<file path="config.mk">
export PLATFORM = ihp-sg13g2
export DESIGN_NAME = spike_aer_encoder
export DESIGN_NICKNAME = d
export VERILOG_FILES = /design/src/rtl/spike_aer_encoder.sv
export SDC_FILE = /design/constraint.sdc
export NUM_CORES = 1
export LEC_CHECK = 0
export BUFFER_PORTS_ARGS = -buffer_cell sg13g2_buf_2
export CAP_MARGIN = 20
export CORE_MARGIN = 18
export CORE_UTILIZATION = 45
export DETAILED_ROUTE_END_ITERATION = 6
export PLACE_DENSITY = 0.72
export SLEW_MARGIN = 0
export SYNTH_ARGS = -nofsm -noshare
export SYNTH_HDL_FRONTEND = slang
export SYNTH_SLANG_ARGS = --single-unit
</file>
<file path="constraint.sdc">
create_clock -name clk_i -period 3.3 [get_ports clk_i]
set_clock_uncertainty 0.05 [all_clocks]
set_input_delay 0 -clock clk_i [delete_from_list [all_inputs] [get_ports clk_i]]
set_output_delay 0 -clock clk_i [all_outputs]
set_load 0.05 [all_outputs]
</file>
<file path="src/rtl/spike_aer_encoder.sv">
`default_nettype none
// +--------------------------------------------------------------------------+
// | Module      : spike_aer_encoder                                          |
// | Description : Collects single-cycle spike pulses from a neuron array and |
// |               serialises them into address-events (neuron index plus     |
// |               time-step stamp) on a valid/ready stream. Round-robin      |
// |               arbitration, one pending spike per neuron, drop reporting. |
// | Revision    : 1.0 - initial release                                      |
// +--------------------------------------------------------------------------+
module spike_aer_encoder #(
  parameter int N_NEURONS = 10,
  parameter int ADDR_W    = 4,
  parameter int TS_W      = 16
) (
  input  logic                 clk_i,
  input  logic                 rst_i,
  input  logic [N_NEURONS-1:0] spike_in_i,
  input  logic                 tick_i,
  input  logic                 ev_ready_i,
  output logic                 ev_valid_o,
  output logic [ADDR_W-1:0]    ev_addr_o,
  output logic [TS_W-1:0]      ev_ts_o,
  input  logic                 clr_ovf_i,
  output logic                 overflow_o,
  output logic [7:0]           drop_cnt_o
);

  // Width of the per-cycle drop count (0..N_NEURONS).
  localparam int c_CNT_W = $clog2(N_NEURONS + 1);

  // Registered state
  logic [N_NEURONS-1:0] pend_q;
  logic [N_NEURONS-1:0] pend_d;
  logic [ADDR_W-1:0]    ptr_q;
  logic [ADDR_W-1:0]    ptr_d;
  logic [TS_W-1:0]      ts_q;
  logic                 ev_valid_q;
  logic [ADDR_W-1:0]    ev_addr_q;
  logic [TS_W-1:0]      ev_ts_q;
  logic                 ovf_q;
  logic                 ovf_d;
  logic [7:0]           drop_cnt_q;
  logic [7:0]           drop_cnt_d;

  // Combinational arbitration / drop signals
  logic [N_NEURONS-1:0] w_mask;
  logic [N_NEURONS-1:0] w_hi;
  logic                 w_hi_found;
  logic [ADDR_W-1:0]    w_hi_idx;
  logic                 w_any_found;
  logic [ADDR_W-1:0]    w_lo_idx;
  logic [ADDR_W-1:0]    w_sel;
  logic                 w_slot_free;
  logic                 w_grant_en;
  logic [N_NEURONS-1:0] w_grant;
  logic [N_NEURONS-1:0] w_drop;
  logic [c_CNT_W-1:0]   w_drop_num;
  logic [7:0]           w_cnt_base;
  logic [8:0]           w_cnt_sum;

  // The slot can take a new event when it is empty or being emptied this cycle.
  assign w_slot_free = ~ev_valid_q | ev_ready_i;

  // Per-neuron mask of positions at or above the priority pointer, grant
  // decode, drop detection and pending-bit update.
  for (genvar i = 0; i < N_NEURONS; i++) begin : g_bit
    assign w_mask[i]  = (ADDR_W'(i) >= ptr_q);
    assign w_grant[i] = w_grant_en & (w_sel == ADDR_W'(i));
    // A spike landing on a still-pending bit that is not leaving this cycle
    // merges into it and is counted as lost.
    assign w_drop[i]  = spike_in_i[i] & pend_q[i] & ~w_grant[i];
    assign pend_d[i]  = spike_in_i[i] | (pend_q[i] & ~w_grant[i]);
  end

  assign w_hi = pend_q & w_mask;

  // Round-robin search: lowest pending index at/above the pointer, otherwise
  // wrap around to the lowest pending index overall.
  always_comb begin
    w_hi_found  = 1'b0;
    w_hi_idx    = '0;
    w_any_found = 1'b0;
    w_lo_idx    = '0;
    // Descending scan so that the lowest set index is the last one written.
    for (int k = N_NEURONS - 1; k >= 0; k--) begin
      if (w_hi[k]) begin
        w_hi_found = 1'b1;
        w_hi_idx   = ADDR_W'(k);
      end
      if (pend_q[k]) begin
        w_any_found = 1'b1;
        w_lo_idx    = ADDR_W'(k);
      end
    end
  end

  assign w_sel      = w_hi_found ? w_hi_idx : w_lo_idx;
  assign w_grant_en = w_slot_free & w_any_found;

  // Next pointer sits just past the granted index, wrapping at the array end.
  assign ptr_d = (w_sel == ADDR_W'(N_NEURONS - 1)) ? '0 : (w_sel + 1'b1);

  // Count how many neurons lost a spike this cycle.
  always_comb begin
    w_drop_num = '0;
    for (int i = 0; i < N_NEURONS; i++) begin
      w_drop_num = w_drop_num + c_CNT_W'(w_drop[i]);
    end
  end

  // Drop statistics: a clear and a simultaneous drop leave only this
  // cycle's drops in the counter; the counter saturates at 255.
  always_comb begin
    w_cnt_base = clr_ovf_i ? 8'd0 : drop_cnt_q;
    w_cnt_sum  = {1'b0, w_cnt_base} + 9'(w_drop_num);
    ovf_d      = (ovf_q & ~clr_ovf_i) | (|w_drop);
    if (|w_drop) begin
      drop_cnt_d = w_cnt_sum[8] ? 8'hFF : w_cnt_sum[7:0];
    end else begin
      drop_cnt_d = w_cnt_base;
    end
  end

  // State update: pending bits, output slot, pointer, timestamp and drop stats.
  always_ff @(posedge clk_i) begin
    if (rst_i) begin
      pend_q     <= '0;
      ptr_q      <= '0;
      ts_q       <= '0;
      ev_valid_q <= 1'b0;
      ev_addr_q  <= '0;
      ev_ts_q    <= '0;
      ovf_q      <= 1'b0;
      drop_cnt_q <= '0;
    end else begin
      pend_q <= pend_d;
      if (w_grant_en) begin
        // Stamp uses the timestamp before any coincident tick.
        ev_valid_q <= 1'b1;
        ev_addr_q  <= w_sel;
        ev_ts_q    <= ts_q;
        ptr_q      <= ptr_d;
      end else if (w_slot_free) begin
        ev_valid_q <= 1'b0;
      end
      if (tick_i) begin
        ts_q <= ts_q + 1'b1;
      end
      ovf_q      <= ovf_d;
      drop_cnt_q <= drop_cnt_d;
    end
  end

  assign ev_valid_o = ev_valid_q;
  assign ev_addr_o  = ev_addr_q;
  assign ev_ts_o    = ev_ts_q;
  assign overflow_o = ovf_q;
  assign drop_cnt_o = drop_cnt_q;

endmodule
`default_nettype wire

</file>
==> out/results.txt, run 1 <==
first-pass GRT wire length = 26,000 microns
Power per Cell Area = 287 nW/um^2
CP peak stage delay = 0.27 ns
cell taking the most area after synthesis = dfrbpq_1
Max Fclk = 318 MHz
DR vias/cell = 6.11
CP required = 3.46 ns
Tcrit/Tclk final = 0.954
top_reg_cell synth = dfrbpq_1
Metal3 Routed Length = 6990 microns
Slew @ Worst Pin = 0.356 ns
Final ANT Viol Nets = 0
share of layout cells above drive strength 1 = 0.111
I/O Pins = 45
hpwl dp = 12,400 microns
status = finished with violations
port bufs = 44
pins over their fanout limit = 1
synthesized instance count = 564
Worst IR Drop VDD = 0.00583 V
Cell Area, Synth = 7770 sq um
Synth area leaders = dfrbpq_1, nand2_1, a21oi_1, nor2_1, xnor2_1
area delta synth->final = 18.8%
critical path class = flip-flop to flip-flop
row cnt = 34
initial core utilization = 0.461
Setup crit start kind = flip-flop
routed len/inst = 22.3 microns
Synth cell types = 37
ANT cells = 0
Min-Delay Path Depth = 3
crit path cell chain = buf_1 > nor2_1 > nor2_1 > a221oi_1 > and3_2 > or2_1 > nand3_1 > a221oi_1 > buf_2 > buf_1 > o21ai_1 > nand3_1 > nand3b_1 > a22oi_1 > o21ai_1 > a221oi_1 > buf_2 > or4_1 > and3_1
Hold Crit Class = input pin to flip-flop
drt initial violations = 296
tap cells = 0
Worst-path clk slew = 0.03 ns
Crit. End Element = flip-flop
gr usage total = 0.0781
core box area = 16,800 sq um
pin count of the biggest net entering global routing = 17
clock sink count = 60
Clk Tree Root Cell = buf_4
synth warn = 1
setup violators final = 0
H-tree depth = 4
Final Instance Area = 9230 sq um
min Tclk post-route = 3.15 ns
initial antenna violation count = 0
post-layout util = 0.548
Seq cells post-synth = 60
vias in the first global route = 4,293
Worst path slowest cell = a221oi_1
Remaining Overflow, GRT = 0
TritonCTS clock tree = done
via count = 4,406
end of the worst hold path = drop_cnt_o[2]
reg2reg setup slack = 0.15 ns
Metal4 WL = 876 microns
clk buf depth = 2
worst skew pair latency = 0.33 ns
worst-path maximum fanout = 8
hold_sp = rst_i
final RePlAce weighted congestion = 0.512
arrival time at the worst endpoint = 3.31 ns
TritonRoute pass-1 iters = 5
Final Hold Vio Count = 0
Post-route DRC = 0
Slew Viols, Final = 0
full die area = 28,000 sq um
commonest non-fill, non-tap cell in the layout = nand2_1
sequential area share after synthesis = 0.378
failing checks = fanout limit
Routed WL = 16,100 microns
most frequent cells in the layout = nand2_1, nor2_1, dfrbpq_1, tiehi, buf_1
Avg Cell Area, Syn = 13.8 sq um
Placed Area = 8440 sq um
CTS buffer count = 17
Register-to-Register Path Depth = 19
overall die height = 167 microns
most used cell, CP = a221oi_1
Slew Limit Headroom = 0.858
R2R Path End = drop_cnt_o[6]
RR Startpoint = pend_q[5]
Fillers = 975
Die Span X = 167 microns
fin nets = 734
Static Leak = 518 nW
Metal2 WL = 8220 microns
total chip power = 2.65 mW
area share of the leading cell type in the synthesized netlist = 0.378
Max Cap Viol = 0
## worst max-delay path by stage
| stage | slack (ns) | to | from | cells after the start |
|---|---|---|---|---|
| 3_5_place_dp | 0.09 | drop_cnt_o[6] | pend_q[5] | 17 |
| 6_report | 0.15 | drop_cnt_o[6] | pend_q[5] | 19 |
| 3_3_place_gp | 0.26 | drop_cnt_o[6] | pend_q[5] | 17 |
| 2_1_floorplan | 0.65 | drop_cnt_o[6] | ptr_q[0] | 19 |
| 5_1_grt | -0.11 | drop_cnt_o[7] | pend_q[5] | 20 |
| 4_1_cts | 0.08 | drop_cnt_o[6] | pend_q[5] | 17 |
## flip-flops by register name (all words and copies together) (netlist names)
signal	cells
ptr_q	4
pend_q	10
overflow_o	1
ts_q	16
drop_cnt_o	8
ev_addr_o	4
ev_valid_o	1
ev_ts_o	16
## stage by stage
stage               setup TNS, ns  std cells  hold slack [ns]  setup slack [ns]
floorplan                       0        623           0.0445             0.652
global placement                0        668            0.121             0.261
detailed placement              0        668            0.127            0.0937
CTS                             0        703            0.155            0.0783
global route               -0.600        721            0.162            -0.106
finish                          0        721            0.168             0.151
## what timing repair did
| action | 4_1_cts | 5_1_grt |
|---|---|---|
| setup endpoints to repair | 0 | 8 |
| hold endpoints to repair | 32 | 0 |
| setup buffers | 0 | 18 |
| gates resized for setup | 0 | 6 |
| hold buffers | 14 | 0 |
## worst max-delay path: cells and delay by family (launching register included)
family,cells,cell delay (ns)
DFF,1,0.21
and+or+nand+nor,9,1.21
buffers and inverters,4,0.56
AOI/OAI and AO/OA,6,1.01
## final cells by class
type                       instances  area (sq um)  area share
clock buffer                      17           392      0.0425
multi-input combinational        439          4250       0.460
inverter                          24           131      0.0142
sequential                        60          2940       0.318
clock inverter                     4          21.8     0.00236
timing repair buffer             117          1070       0.115
tie                               60           435      0.0472
## cell usage after synthesis, types with 8 or more instances
library cell / count
nor2_1: 62
a22oi_1: 8
nand3_1: 26
xor2_1: 10
xnor2_1: 22
dfrbpq_1: 60
o21ai_1: 28
and3_1: 10
a221oi_1: 16
buf_1: 20
nor3_1: 20
a21o_1: 12
a21oi_1: 53
nor2b_1: 8
inv_1: 24
and2_1: 16
nand2_1: 86
nand4_1: 13
or2_1: 10
## where the power goes
| group | switching, mW | total (mW) | internal (mW) |
|---|---|---|---|
| sequential | 0.0473 | 1.12 | 1.07 |
| clock | 0.224 | 0.593 | 0.368 |
| combinational | 0.605 | 0.944 | 0.339 |
| total | 0.877 | 2.65 | 1.78 |
## metal layers
layer,vias up,part of all wire,GRT usage
Metal1,2230,-,-
Metal2,2009,0.51,0.200
Metal3,165,0.43,0.120
Metal4,2,0.054,0.00228
Metal5,-,0.00019,0
## cells by family after synthesis
kind of cell,synth area share
multiplexers,0.00467
flip-flops,0.378
other,0.000934
buffers and inverters,0.0750
XOR/XNOR,0.0598
AND/OR/NAND/NOR,0.324
AO/OA/AOI/OAI,0.157
Power figures use the tool's default switching activity.
==> run 2, diff against run 1 <==
ABC_AREA = 1   (was unset)
MAX_ROUTING_LAYER = Metal4   (was unset)
PLACE_DENSITY = 0.74   (was 0.72)
==> run 2 against run 1 <==
The run ends with fanout limit, setup timing unresolved. Sequential cell count is the same. Critical path depth increased by 16. Register-to-register slack worse by 0.16 ns. First-iteration DRC count fell by 15%. Sequential share of layout area is 4.3 points higher. Synthesized cell count decreased by 20%. Non-clock buffer count is 14 higher. Design area fell by 12%. Routed wire length down 24%. Via count shrank 23%. Sequential power is essentially flat. Critical endpoint is now overflow_o. Largest power group unchanged.
==> out/results.txt, run 2 <==
Fillers = 711 (was 975)
area delta synth->final = 31.6% (was 18.8%)
Slew Viols, Final = 0 (unchanged)
cell taking the most area after synthesis = dfrbpq_1 (unchanged)
Slew Limit Headroom = 0.898 (was 0.858)
min Tclk post-route = 3.31 ns (was 3.15 ns)
hold_sp = rst_i (unchanged)
gr usage total = 0.0943 (was 0.0781)
Tcrit/Tclk final = 1.00 (was 0.954)
Setup crit start kind = flip-flop (unchanged)
crit path buf inv count = 22 (was 4)
Routed WL = 12,200 microns (was 16,100 microns)
RSZ-0062 raised after global routing = yes
RR Startpoint = ptr_q[0] (was pend_q[5])
Post-route DRC = 0 (unchanged)
vias in the first global route = 3,145 (was 4,293)
DR vias/cell = 5.24 (was 6.11)
Min-Delay Path Depth = 3 (unchanged)
initial core utilization = 0.468 (was 0.461)
Synth area leaders = dfrbpq_1, nand2_1, a21oi_1, nor2_1, inv_1 (was dfrbpq_1, nand2_1, a21oi_1, nor2_1, xnor2_1)
Clk Tree Root Cell = buf_4 (unchanged)
tap cells = 0 (unchanged)
drt initial violations = 252 (was 296)
end of the worst hold path = ts_q[10] (was drop_cnt_o[2])
Final ANT Viol Nets = 0 (unchanged)
Placed Area = 7030 sq um (was 8440 sq um)
core box area = 13,200 sq um (was 16,800 sq um)
sequential area share after synthesis = 0.475 (was 0.378)
R2R Path End = overflow_o (was drop_cnt_o[6])
Worst path slowest cell = dfrbpq_2 (was a221oi_1)
fin nets = 663 (was 734)
worst-path maximum fanout = 7 (was 8)
share of layout cells above drive strength 1 = 0.175 (was 0.111)
synthesized instance count = 450 (was 564)
most used cell, CP = buf_1 (was a221oi_1)
setup ws final = -0.0124 ns (was 0.151 ns)
arrival time at the worst endpoint = 3.47 ns (was 3.31 ns)
Power per Cell Area = 286 nW/um^2 (was 287 nW/um^2)
H-tree depth = 4 (unchanged)
final RePlAce weighted congestion = 0.619 (was 0.512)
Hold Crit Class = input pin to flip-flop (unchanged)
Post-Place Worst Slack = 0.0377 ns (was 0.0937 ns)
failing checks = fanout limit, setup timing (was fanout limit)
Remaining Overflow, GRT = 0 (unchanged)
Cell Area, Synth = 6190 sq um (was 7770 sq um)
Max Cap Viol = 0 (unchanged)
area share of the leading cell type in the synthesized netlist = 0.475 (was 0.378)
clock sink count = 60 (unchanged)
first-pass GRT wire length = 18,300 microns (was 26,000 microns)
critical path class = flip-flop to flip-flop (unchanged)
CP required = 3.46 ns (about the same)
Crit. End Element = flip-flop (unchanged)
TritonCTS clock tree = done (unchanged)
reg2reg setup slack = -0.01 ns (was 0.15 ns)
Static Leak = 362 nW (was 518 nW)
Register-to-Register Path Depth = 35 (was 19)
worst skew pair latency = 0.33 ns (about the same)
overall die height = 153 microns (was 167 microns)
ANT cells = 0 (unchanged)
setup violators final = 1 (was 0)
Seq cells post-synth = 60 (unchanged)
status = finished with violations (unchanged)
Worst-path clk slew = 0.03 ns (about the same)
initial antenna violation count = 0 (unchanged)
Final Instance Area = 8150 sq um (was 9230 sq um)
I/O Pins = 45 (unchanged)
Synth cell types = 30 (was 37)
post-layout util = 0.616 (was 0.548)
full die area = 23,500 sq um (was 28,000 sq um)
total chip power = 2.33 mW (was 2.65 mW)
Max Fclk = 302 MHz (was 318 MHz)
Slew @ Worst Pin = 0.257 ns (was 0.356 ns)
via count = 3,408 (was 4,406)
delay-heaviest family, CP = buffers and inverters (was simple AND/OR/NAND/NOR gates)
pins over their fanout limit = 1 (unchanged)
synth warn = 1 (unchanged)
row cnt = 30 (was 34)
routed len/inst = 18.8 microns (was 22.3 microns)
CP peak stage delay = 0.20 ns (was 0.27 ns)
hpwl dp = 8760 microns (was 12,400 microns)
top_reg_cell synth = dfrbpq_1 (unchanged)
CTS buffer count = 17 (unchanged)
Die Span X = 153 microns (was 167 microns)
top cells by count, synth = nand2_1, inv_1, dfrbpq_1 (was nand2_1, nor2_1, dfrbpq_1)
Final Hold Vio Count = 0 (unchanged)
port bufs = 44 (unchanged)
clk buf depth = 2 (unchanged)
TritonRoute pass-1 iters = 4 (was 5)
pin count of the biggest net entering global routing = 17 (unchanged)
most frequent cells in the layout = inv_1, buf_1, nand2_1 (was nand2_1, nor2_1, dfrbpq_1, tiehi, buf_1)
Avg Cell Area, Syn = 13.8 sq um (about the same)
cell with the most instances after synthesis = nand2_1 (unchanged)
Worst IR Drop VDD = 0.00746 V (was 0.00583 V)
==> run 2: what timing repair did <==
item / in CTS / in global routing
endpoints found under the hold margin: 33 / 0
setup buffers: 0 / 62
setup endpoints to repair: 0 / 8
gates resized for setup: 0 / 20
hold buffers: 14 / 0
==> run 2: layout make-up <==
class | count | area [sq um] | area share
clock buffer | 17 | 392 | 0.0481
clock inverter | 4 | 21.8 | 0.00267
inverter | 67 | 381 | 0.0467
multi-input combinational | 311 | 2810 | 0.344
sequential | 60 | 2950 | 0.361
tie | 60 | 435 | 0.0534
timing repair buffer | 131 | 1170 | 0.144
==> run 2: tightest hold or removal path: cells and delay by family <==
family	cells	cell delay, ns
buffers and inverters	2	0.44
AND/OR/NAND/NOR	1	0.05
==> run 2: power by group <==
group	internal (mW)	total [mW]	switching [mW]
clock network	0.368	0.579	0.211
registers	1.08	1.12	0.0388
logic	0.249	0.637	0.388
total	1.69	2.33	0.637
==> run 2: worst max-delay path by stage <==
stage / startpoint / cells past startpoint / to
floorplan: ptr_q[1] / 30 / drop_cnt_o[0]
global route: ptr_q[1] / 35 / drop_cnt_o[2]
finish: ptr_q[0] / 35 / overflow_o
detailed placement: pend_q[5] / 29 / drop_cnt_o[4]
CTS: pend_q[4] / 29 / drop_cnt_o[4]
global placement: pend_q[4] / 29 / drop_cnt_o[4]
==> run 2: per-layer routing <==
metal / vias to the layer above / global-route usage / wire length [microns]
Metal5: - / - / 0
Metal4: 0 / 0.000781 / 651
Metal3: 124 / 0.102 / 4800
Metal2: 1467 / 0.177 / 6740
Metal1: 1817 / - / -
==> run 2: metrics by stage <==
step           hold WS, ns  std cells  setup TNS, ns
5_1_grt              0.122        650          -2.11
4_1_cts              0.134        591              0
2_1_floorplan       0.0445        509              0
3_5_place_dp         0.122        556              0
3_3_place_gp         0.120        556              0
6_report             0.139        650        -0.0124
==> run 2: cell families after synthesis <==
family	after synthesis	share of synthesized area
buffers and inverters	78	0.0770
and+or+nand+nor	221	0.301
AOI/OAI and AO/OA	79	0.120
other	1	0.00117
xor gates and xnor gates	11	0.0258
DFF	60	0.475
==> run 3, diff against run 2 <==
TNS_END_PERCENT = 5   (was unset)
==> run 3 against run 2 <==
The flow still finishes with violations (fanout limit, setup timing). Setup slack worse by 0.015 ns. Via count down 0.41%. Clock power about the same. Largest cell class unchanged. Critical endpoint unchanged.
==> out/results.txt, run 3 (synthesis gave the netlist of run 2 again) <==
fin cells = 649 (was 650)
Fillers = 709 (was 711)
Slew Limit Headroom = 0.899 (was 0.898)
DR vias/cell = 5.23 (was 5.24)
Crit. End Element = flip-flop (unchanged)
dpl cells = 556 (unchanged)
Metal4 WL = 678 microns (was 651 microns)
failing checks = fanout limit, setup timing (unchanged)
drt initial violations = 247 (was 252)
initial antenna violation count = 0 (unchanged)
via count = 3,394 (was 3,408)
area delta synth->final = 31.5% (was 31.6%)
Hold Crit Class = input pin to flip-flop (unchanged)
clock sink count = 60 (unchanged)
flip-flop and latch area = 2950 sq um (unchanged)
pins over their fanout limit = 1 (unchanged)
most used cell, CP = buf_1 (unchanged)
core box area = 13,200 sq um (unchanged)
RSZ-0062 raised after global routing = yes (unchanged)
Remaining Overflow, GRT = 0 (unchanged)
worst-path maximum fanout = 7 (unchanged)
post-layout util = 0.616 (about the same)
setup ws final = -0.0277 ns (was -0.0124 ns)
clk buf depth = 2 (unchanged)
min Tclk post-route = 3.33 ns (was 3.31 ns)
delay-heaviest family, CP = buffers and inverters (unchanged)
crit path buf inv count = 22 (unchanged)
routed len/inst = 18.6 microns (was 18.8 microns)
Power per Cell Area = 285 nW/um^2 (was 286 nW/um^2)
worst skew pair latency = 0.33 ns (about the same)
Clk Tree Root Cell = buf_4 (unchanged)
Tcrit/Tclk final = 1.01 (was 1.00)
port bufs = 44 (unchanged)
Slew Viols, Final = 0 (unchanged)
Setup TNS = -0.0277 ns (was -0.0124 ns)
CTS buffer count = 17 (unchanged)
Metal2 WL = 6610 microns (was 6740 microns)
Post-route DRC = 0 (unchanged)
row cnt = 30 (unchanged)
share of layout cells above drive strength 1 = 0.176 (was 0.175)
CP required = 3.46 ns (about the same)
Final ANT Viol Nets = 0 (unchanged)
CP peak stage delay = 0.20 ns (about the same)
gr usage total = 0.0943 (unchanged)
Setup crit start kind = flip-flop (unchanged)
critical path class = flip-flop to flip-flop (unchanged)
final RePlAce weighted congestion = 0.619 (unchanged)
setup violators final = 1 (unchanged)
full die area = 23,500 sq um (unchanged)
initial core utilization = 0.468 (unchanged)
Worst path slowest cell = dfrbpq_2 (unchanged)
Multi-input gate area = 2810 sq um (unchanged)
most frequent cells in the layout = inv_1, buf_1, nand2_1 (unchanged)
ANT cells = 0 (unchanged)
vias in the first global route = 3,145 (unchanged)
Metal3 Routed Length = 4790 microns (was 4800 microns)
pin count of the biggest net entering global routing = 17 (unchanged)
Static Leak = 363 nW (was 362 nW)
I/O Pins = 45 (unchanged)
TritonRoute pass-1 iters = 4 (unchanged)
overall die height = 153 microns (unchanged)
commonest non-fill, non-tap cell in the layout = inv_1
Slew @ Worst Pin = 0.254 ns (was 0.257 ns)
first-pass GRT wire length = 18,300 microns (unchanged)
Max Cap Viol = 0 (unchanged)
Die Span X = 153 microns (unchanged)
Worst-path clk slew = 0.03 ns (about the same)
Routed WL = 12,100 microns (was 12,200 microns)
status = finished with violations (unchanged)
Worst IR Drop VDD = 0.00745 V (was 0.00746 V)
fin nets = 662 (was 663)
hpwl dp = 8760 microns (unchanged)
TritonCTS clock tree = done (unchanged)
total chip power = 2.33 mW (about the same)
Max Fclk = 301 MHz (was 302 MHz)
Final Hold Vio Count = 0 (unchanged)
tap cells = 0 (unchanged)
arrival time at the worst endpoint = 3.49 ns (was 3.47 ns)
H-tree depth = 4 (unchanged)
Hold Slack = 0.139 ns (about the same)
-- run 3: cell types whose count changed in the layout (fill, tap and decap cells not counted), sizes merged --
cell / change
buf: -1
-- run 3: area by class of cell --
cell class | instances | area share
multi-input cells | 311 | 0.345
flip-flops and latches | 60 | 0.362
clock inverters | 4 | 0.00267
inverters | 67 | 0.0468
tie cells | 60 | 0.0535
clock buffers | 17 | 0.0481
repair buffers | 130 | 0.143
-- run 3: worst paths after layout --
check	from	endpoint	slack, ns	cells past startpoint
max	ptr_q[0]	overflow_o	-0.03	35
min	rst_i	ts_q[10]	0.14	3
max reg2reg	ptr_q[0]	overflow_o	-0.03	35
min reg2reg	ev_ts_o[9]	ev_ts_o[9]	0.24	2
-- run 3: worst reg2reg max path: cells and delay by family, from the launching register on --
kind / cells / stage delay, ns
AO/OA/AOI/OAI: 3 / 0.34
AND/OR/NAND/NOR: 10 / 1.07
buffers and inverters: 22 / 1.54
flip-flops: 1 / 0.20
-- run 3: layer usage --
| layer | global-route usage | part of all wire | vias to the layer above |
|---|---|---|---|
| Metal5 | - | 0 | - |
| Metal3 | 0.102 | 0.40 | 120 |
| Metal4 | 0.000781 | 0.056 | 0 |
| Metal2 | 0.177 | 0.55 | 1460 |
| Metal1 | - | - | 1814 |
-- run 3: per-stage QoR --
stage | worst slack (ns) | area, sq um
2_1_floorplan | 0.492 | 6620
3_3_place_gp | 0.144 | 7030
3_5_place_dp | 0.0377 | 7030
4_1_cts | 0.00599 | 7670
5_1_grt | -0.244 | 8150
6_report | -0.0277 | 8150
-- run 3: timing repair --
| action | in CTS | in global routing |
|---|---|---|
| hold buffers | 14 | 0 |
| setup endpoints to repair | 0 | 8 |
| resized for setup | 0 | 20 |
| endpoints found under the hold margin | 33 | 0 |
| setup buffers | 0 | 61 |
-- run 3: report_power, final --
group          total [mW]  switching (mW)  internal, mW
registers            1.12          0.0388          1.08
clock network       0.579           0.210         0.368
logic               0.630           0.383         0.247
total                2.33           0.632          1.69
